## src/rtl/dht11_pkg.sv

```systemverilog
// dht11_pkg: shared constants and parser state type for the DHT11 host command path.
package dht11_pkg;
    localparam logic [7:0] HEADER     = 8'hA5;
    localparam logic [7:0] CMD_SAMPLE = 8'h01;
    localparam logic [7:0] CMD_AUTO   = 8'h02;
    localparam logic [7:0] CMD_PERIOD = 8'h03;
    localparam logic [1:0] ERR_NONE   = 2'd0;
    localparam logic [1:0] ERR_SUM    = 2'd1;
    localparam logic [1:0] ERR_CMD    = 2'd2;
    localparam logic [1:0] ERR_TMO    = 2'd3;
    typedef enum logic [2:0] {IDLE, GET_CMD, GET_ARG, GET_SUM, EXEC} state_t;
endpackage

```

## src/rtl/dht11_uart_cmd_rx_if.sv

```systemverilog
// dht11_uart_cmd_rx_if: UART byte input, sensor handshake and command status bundle.
interface dht11_uart_cmd_rx_if;
    logic       RxD_data_ready;
    logic [7:0] RxD_data;
    logic       sensor_busy;
    logic       sample_en;
    logic       auto_en;
    logic [7:0] period_s;
    logic       cmd_ok;
    logic       cmd_err;
    logic [1:0] err_code;
    modport master (
        output RxD_data_ready, RxD_data, sensor_busy,
        input  sample_en, auto_en, period_s, cmd_ok, cmd_err, err_code
    );
    modport slave (
        input  RxD_data_ready, RxD_data, sensor_busy,
        output sample_en, auto_en, period_s, cmd_ok, cmd_err, err_code
    );
endinterface

```

## src/rtl/dht11_sample_timer.sv

```systemverilog
// dht11_sample_timer: auto-sample second timer, pending request flag and sample_en issue.
module dht11_sample_timer #(
    parameter int unsigned CLK_HZ         = 50000000,
    parameter logic [7:0]  DEFAULT_PERIOD = 8'd1
) (
    input  logic       clk,
    input  logic       rst_n,
    input  logic       manual_req_i,
    input  logic       period_load_i,
    input  logic [7:0] period_i,
    input  logic       auto_load_i,
    input  logic       auto_val_i,
    input  logic       sensor_busy_i,
    output logic       sample_en_o,
    output logic       auto_en_o,
    output logic [7:0] period_s_o
);
    localparam int TW = (CLK_HZ > 1) ? $clog2(CLK_HZ) : 1;
    logic [TW-1:0] tick_q, tick_d;
    logic [7:0]    sec_q, sec_d, period_q, period_d;
    logic          auto_q, auto_d, pend_q, pend_d, sample_q, sample_d;
    logic          clr, sec_tick, expire, issue;
    always_comb begin
        auto_d   = auto_load_i ? auto_val_i : auto_q;
        period_d = period_load_i ? period_i : period_q;
        clr      = period_load_i | (auto_load_i & auto_val_i) | ~auto_q;
        sec_tick = tick_q == TW'(CLK_HZ - 1);
        expire   = ~clr & sec_tick & (sec_q + 8'd1 == period_q);
        tick_d   = (clr | sec_tick) ? '0 : tick_q + 1'b1;
        sec_d    = (clr | expire) ? '0 : sec_q + {7'd0, sec_tick};
        issue    = pend_q & ~sensor_busy_i;
        // a new request landing on the issue edge survives as the next pending request
        pend_d   = manual_req_i | expire | (pend_q & ~issue);
        sample_d = issue;
    end
    always_ff @(posedge clk or negedge rst_n) begin
        if (!rst_n) begin
            tick_q   <= '0;
            sec_q    <= '0;
            period_q <= DEFAULT_PERIOD;
            auto_q   <= 1'b1;
            pend_q   <= 1'b0;
            sample_q <= 1'b0;
        end else begin
            tick_q   <= tick_d;
            sec_q    <= sec_d;
            period_q <= period_d;
            auto_q   <= auto_d;
            pend_q   <= pend_d;
            sample_q <= sample_d;
        end
    end
    assign sample_en_o = sample_q;
    assign auto_en_o   = auto_q;
    assign period_s_o  = period_q;
endmodule

```

## src/rtl/dht11_uart_cmd_rx.sv

```systemverilog
// dht11_uart_cmd_rx: parses A5/cmd/arg/sum UART frames and drives the DHT11 sample timer.
module dht11_uart_cmd_rx import dht11_pkg::*; #(
    parameter int unsigned CLK_HZ         = 50000000,
    parameter int unsigned TIMEOUT_CYC    = 5000000,
    parameter logic [7:0]  HEADER         = dht11_pkg::HEADER,
    parameter logic [7:0]  DEFAULT_PERIOD = 8'd1
) (
    input logic               clk,
    input logic               rst_n,
    dht11_uart_cmd_rx_if.slave bus
);
    localparam int GW = $clog2(TIMEOUT_CYC + 1);
    state_t        state_q, state_d;
    logic [7:0]    cmd_q, cmd_d, arg_q, arg_d, sum;
    logic [GW-1:0] gap_q, gap_d;
    logic          ok_q, ok_d, err_q, err_d;
    logic [1:0]    code_q, code_d;
    logic          rx, tmo, manual_req, period_load, auto_load;
    assign rx  = bus.RxD_data_ready;
    assign sum = cmd_q + arg_q;
    // a byte arriving on the expiry cycle wins over the timeout
    assign tmo = (state_q inside {GET_CMD, GET_ARG, GET_SUM}) && !rx && gap_q == GW'(TIMEOUT_CYC - 1);
    always_comb begin
        state_d     = state_q;
        cmd_d       = cmd_q;
        arg_d       = arg_q;
        ok_d        = 1'b0;
        err_d       = 1'b0;
        code_d      = code_q;
        manual_req  = 1'b0;
        period_load = 1'b0;
        auto_load   = 1'b0;
        gap_d       = (state_q == IDLE || rx) ? '0 : gap_q + 1'b1;
        case (state_q)
            IDLE:    if (rx && bus.RxD_data == HEADER) state_d = GET_CMD;
            GET_CMD: if (rx) begin
                cmd_d   = bus.RxD_data;
                state_d = GET_ARG;
            end
            GET_ARG: if (rx) begin
                arg_d   = bus.RxD_data;
                state_d = GET_SUM;
            end
            GET_SUM: if (rx) begin
                err_d   = bus.RxD_data != sum;
                state_d = err_d ? IDLE : EXEC;
                code_d  = err_d ? ERR_SUM : code_q;
            end
            EXEC: begin
                state_d     = IDLE;
                manual_req  = cmd_q == CMD_SAMPLE;
                auto_load   = cmd_q == CMD_AUTO;
                period_load = cmd_q == CMD_PERIOD && arg_q != 8'd0;
                ok_d        = manual_req | auto_load | period_load;
                err_d       = ~ok_d;
                code_d      = ok_d ? code_q : ERR_CMD;
            end
            default: state_d = IDLE;
        endcase
        if (tmo) begin
            state_d = IDLE;
            err_d   = 1'b1;
            code_d  = ERR_TMO;
        end
    end
    always_ff @(posedge clk or negedge rst_n) begin
        if (!rst_n) begin
            state_q <= IDLE;
            cmd_q   <= '0;
            arg_q   <= '0;
            gap_q   <= '0;
            ok_q    <= 1'b0;
            err_q   <= 1'b0;
            code_q  <= ERR_NONE;
        end else begin
            state_q <= state_d;
            cmd_q   <= cmd_d;
            arg_q   <= arg_d;
            gap_q   <= gap_d;
            ok_q    <= ok_d;
            err_q   <= err_d;
            code_q  <= code_d;
        end
    end
    assign bus.cmd_ok   = ok_q;
    assign bus.cmd_err  = err_q;
    assign bus.err_code = code_q;
    dht11_sample_timer #(.CLK_HZ(CLK_HZ), .DEFAULT_PERIOD(DEFAULT_PERIOD)) u_timer (
        .clk          (clk),
        .rst_n        (rst_n),
        .manual_req_i (manual_req),
        .period_load_i(period_load),
        .period_i     (arg_q),
        .auto_load_i  (auto_load),
        .auto_val_i   (arg_q[0]),
        .sensor_busy_i(bus.sensor_busy),
        .sample_en_o  (bus.sample_en),
        .auto_en_o    (bus.auto_en),
        .period_s_o   (bus.period_s)
    );
endmodule

```

## src/flat_wrapper.sv

```systemverilog
// flat-port wrapper written by rule: the top's interface ports become plain ports
module dht11_uart_cmd_rx_flat import dht11_pkg::*;
#(
    parameter int unsigned CLK_HZ         = 50000000,
    parameter int unsigned TIMEOUT_CYC    = 5000000,
    parameter logic [7:0]  HEADER         = dht11_pkg::HEADER,
    parameter logic [7:0]  DEFAULT_PERIOD = 8'd1
)
  (clk, rst_n, bus_RxD_data_ready, bus_RxD_data, bus_sensor_busy, bus_sample_en, bus_auto_en, bus_period_s, bus_cmd_ok, bus_cmd_err, bus_err_code);
  dht11_uart_cmd_rx_if bus_i ();
  input logic clk;
  input logic rst_n;
  input wire logic [$bits(bus_i.RxD_data_ready)-1:0] bus_RxD_data_ready;
  input wire logic [$bits(bus_i.RxD_data)-1:0] bus_RxD_data;
  input wire logic [$bits(bus_i.sensor_busy)-1:0] bus_sensor_busy;
  output wire logic [$bits(bus_i.sample_en)-1:0] bus_sample_en;
  output wire logic [$bits(bus_i.auto_en)-1:0] bus_auto_en;
  output wire logic [$bits(bus_i.period_s)-1:0] bus_period_s;
  output wire logic [$bits(bus_i.cmd_ok)-1:0] bus_cmd_ok;
  output wire logic [$bits(bus_i.cmd_err)-1:0] bus_cmd_err;
  output wire logic [$bits(bus_i.err_code)-1:0] bus_err_code;
  assign bus_i.RxD_data_ready = bus_RxD_data_ready;
  assign bus_i.RxD_data = bus_RxD_data;
  assign bus_i.sensor_busy = bus_sensor_busy;
  assign bus_sample_en = bus_i.sample_en;
  assign bus_auto_en = bus_i.auto_en;
  assign bus_period_s = bus_i.period_s;
  assign bus_cmd_ok = bus_i.cmd_ok;
  assign bus_cmd_err = bus_i.cmd_err;
  assign bus_err_code = bus_i.err_code;
  dht11_uart_cmd_rx #(.CLK_HZ(CLK_HZ), .TIMEOUT_CYC(TIMEOUT_CYC), .HEADER(HEADER), .DEFAULT_PERIOD(DEFAULT_PERIOD)) u_core (.clk(clk), .rst_n(rst_n), .bus(bus_i));
endmodule
```

## config.mk

```make
export PLATFORM = asap7
export DESIGN_NAME = dht11_uart_cmd_rx_flat
export DESIGN_NICKNAME = d
export VERILOG_FILES = /design/src/rtl/dht11_pkg.sv /design/src/rtl/dht11_uart_cmd_rx_if.sv /design/src/rtl/dht11_sample_timer.sv /design/src/rtl/dht11_uart_cmd_rx.sv /design/src/flat_wrapper.sv
export SDC_FILE = /design/constraint.sdc
export NUM_CORES = 1
export LEC_CHECK = 0
export BUFFER_PORTS_ARGS = -buffer_cell BUFx2_ASAP7_75t_R
export CAP_MARGIN = 5
export CORE_UTILIZATION = 55
export CORNER = TC
export DETAILED_ROUTE_END_ITERATION = 10
export PLACE_DENSITY = 0.86
export SYNTH_ARGS = -nofsm -noshare
export SYNTH_HDL_FRONTEND = slang
export SYNTH_HIERARCHICAL = 1
export SYNTH_MINIMUM_KEEP_SIZE = 0
export SYNTH_SLANG_ARGS = --single-unit
```

## constraint.sdc

```tcl
# times in ps, capacitances in fF
create_clock -name clk -period 560 [get_ports clk]
set_input_delay 0 -clock clk [delete_from_list [all_inputs] [get_ports clk]]
set_output_delay 0 -clock clk [all_outputs]
set_load 10 [all_outputs]
```

==> run_results.csv <==
group,metric,value,unit
die,fp.dieW,13.8,um
grt,grt_util_m3,19.6,%
timing,clock-skew-final,5.26,ps
yosys,yosys.area.top_type,"DFFASRHQNx1",
die,num_rows,43,
power,powerDensity,6680,nW/um^2
setup_path,critical_path_peak_fanout,7,
timing,hold_viol,0,
detailed_routing,drt-m2-wl,470,um
grt,grt_pass1_wl,2220,um
grt,grt_pass1_vias,4862,
detailed_routing,postRouteAntennaNets,0,
detailed_routing,first_pass_iters,6,
yosys,syn_avg_cell_area,0.148,um^2
timing,max-slew-margin-rel,38.6,%
detailed_routing,m4_wirelength,78,um
clocking,numClockSinks,91,
cells_and_area,insertedDiodeCount,0,
yosys,synth_cell_types,37,
placed_design,portBuffers,25,
die,io_pins,26,
yosys,syn_area,76.9,um^2
detailed_routing,drt_iter0_markers,109,
grt,gr-usage-all-layers,8.74,%
setup_path,setup.worst_path.end_class,"register",
die,die_h,13.8,um
grt,grt_overflow,0,
setup_path,cp.required,608,ps
timing,rsz0062_at_grt,"no",
setup_path,start_kind,"register",
yosys,yosys_warnings,34,
detailed_routing,post_drt_wl_per_cell,1.77,um
hold_path,min_path_type,"in2async",
timing,max_freq,2080,MHz
clocking,clock_path_buffers,2,
clocking,insertion_delay,66,ps
yosys,seq_area_frac_synth,44.9,%
cells_and_area,drive_above_1_share,29.8,%
clocking,cts-root-buf,"BUFx4",
timing,worstMarginPinSlew,197,ps
yosys,synth_cells,521,
clocking,cts_resized,0,
cells_and_area,fin_util,64.1,%
setup_path,critPathSlowestCell,"DFFASRHQNx1",
power,leakagePower,0.0599,uW
setup_path,crit_type,"reg2reg",
clocking,cts_max_level,3,
setup_path,rr_worst_depth,7,
detailed_routing,via_per_inst,6.85,
cells_and_area,n_fill_cell,685,
detailed_routing,num_vias,5126,
grt,grt_max_degree,48,
timing,tns,0,ps
die,initial_core_util,56.3,%
timing,setup_viol,0,
grt,use_m2,18.5,%
detailed_routing,remaining_drc_errors,0,
setup_path,slowest_delay,80,ps
cells_and_area,num-nets-final,670,
placed_design,dp_hpwl,939,um
yosys,synth_top_area_share,44.9,%
cells_and_area,syn_to_final_growth,13.9,%
yosys,synth_area_leaders,"DFFASRHQNx1, XNOR2x2, XOR2x2, AND3x1, NAND2x1",
power,power,585,uW
timing,fin_crit_sh,85.7,%
timing,slew_violations,0,
die,core,137,um^2
setup_path,cp_common_cell,"OR5x1",
run,cap_violations,0,
detailed_routing,routed_wl,1330,um
clocking,cts_made_buffers,9,
placed_design,place.gp.congestion,0.533,
clocking,clkTransAtPathRegs,27,ps
setup_path,arrival,528,ps
grt,use_m4,1.75,%
clocking,cts_tree,"done",
detailed_routing,m3_length,749,um
yosys,ys_ff_latch,91,
power,peakVddDrop,3.41,mV
timing,min_period,480,ps
die,die-area,191,um^2
grt,top_usage_layer,"M3",
run_status,status,"finished clean",
timing,whs,3.09,ps
setup_path,path_cells,"OR5x1 -> OR4x1 -> OR5x1 -> OR5x1 -> OR4x1 -> XOR2x2 -> AND2x2",
==> placed cells by master, fill, tap and decap left out, drive strengths merged, types with 10 or more instances in the layout <==
master / instances
DFFASRHQN: 91
TIEHI: 91
BUF: 82
AND3: 46
INV: 45
NAND2: 39
NOR2: 31
OR3: 28
AO21: 27
XNOR2: 25
XOR2: 22
AND2: 20
OAI21: 20
OR5: 17
OR2: 17
OR4: 12
AND4: 10
==> final cells by class <==
class                   instances  area (um^2)  area share, %
clock buffers                  14         1.65           1.88
flip-flops and latches         91         34.5           39.4
multi-input cells             353         37.8           43.2
tie cells                      91         3.98           4.55
inverters                      43         1.88           2.15
well taps                      86         2.51           2.86
clock inverters                 2        0.190          0.216
repair buffers                 68         5.02           5.73
==> path summary, 6_finish.rpt <==
path                                         from                  endpoint  slack [ps]
max reg2reg                       u_core/gap_q[0]          u_core/gap_q[22]          80
max in group asynchronous                   rst_n  u_core/u_timer/auto_en_o         452
min reg2reg                u_core/bus.err_code[1]    u_core/bus.err_code[1]          61
min                                         rst_n     u_core/u_timer/pend_q           3
max                               u_core/gap_q[0]          u_core/gap_q[22]          80
min in group clk                  bus_RxD_data[1]           u_core/arg_q[1]           7
==> timing repair <==
action                    4_1_cts  5_1_grt
setup buffers                   0        0
hold endpoints to repair       63        0
hold buffers                   40        0
==> worst max-delay path: cells and delay by family, from the launching register on <==
kind          cells  cell delay [ps]
simple gates      6              344
xor+xnor          1               36
flops             1               80
==> power by group <==
group          total (uW)  internal, uW  switching (uW)
logic                 262           145             117
clock network         120          55.3            64.7
registers             203           156            47.2
==> sequential cells by signal, indices dropped and copies added (netlist names), 2 cells and up <==
register / cells
u_core/state_q: 3
u_core/u_timer/period_s_o: 8
u_core/u_timer/tick_q: 26
u_core/bus.err_code: 2
u_core/arg_q: 8
u_core/gap_q: 23
u_core/u_timer/sec_q: 8
u_core/cmd_q: 8
==> layer usage <==
layer  up-vias  part of all wire (%)
M2        2909                    35
M7           -                     0
M6           0                     0
M4          29                   5.9
M1        1954                     -
M5           0                   2.0
M3         234                    56
==> cell families (layout without fill, tap and decap cells) <==
| group | after synthesis | after routing | synth area share (%) |
|---|---|---|---|
| buffers and inverters | 75 | 127 | 5.78 |
| AO/OA/AOI/OAI | 76 | 76 | 11.3 |
| adder cells (fa/ha/maj) | 5 | 5 | 0.948 |
| XOR/XNOR | 47 | 47 | 9.80 |
| flip-flops | 91 | 91 | 44.9 |
| other | 2 | 91 | 0.114 |
| AND/OR/NAND/NOR | 225 | 225 | 27.2 |
==> cell usage after synthesis (all sizes together) <==
cell type / n
NAND3: 2
INV: 43
OR5: 17
OA22: 2
OA21: 7
XOR2: 22
MAJ: 4
AOI21: 3
OAI22: 1
OA211: 5
DFFASRHQN: 91
OA221: 1
TIEHI: 2
AO21: 27
AND4: 10
AND3: 46
AOI22: 3
AOI221: 2
OR2: 17
BUF: 32
FA: 1
AND5: 3
OR4: 12
AOI211: 2
OAI21: 20
OA222: 1
OR3: 28
AO221: 2
NAND2: 39
NOR2: 31
AND2: 20
XNOR2: 25
==> through the flow <==
step | worst slack [ps] | instances | cell area [um^2]
after floorplan | 110 | 610 | 80.8
after detailed placement | 88.2 | 692 | 82.8
after CTS | 83.7 | 748 | 87.6
after global placement | 96.5 | 692 | 82.8
final | 80.2 | 748 | 87.6
after global routing | 71.1 | 748 | 87.6
Power figures use the tool's default switching activity.
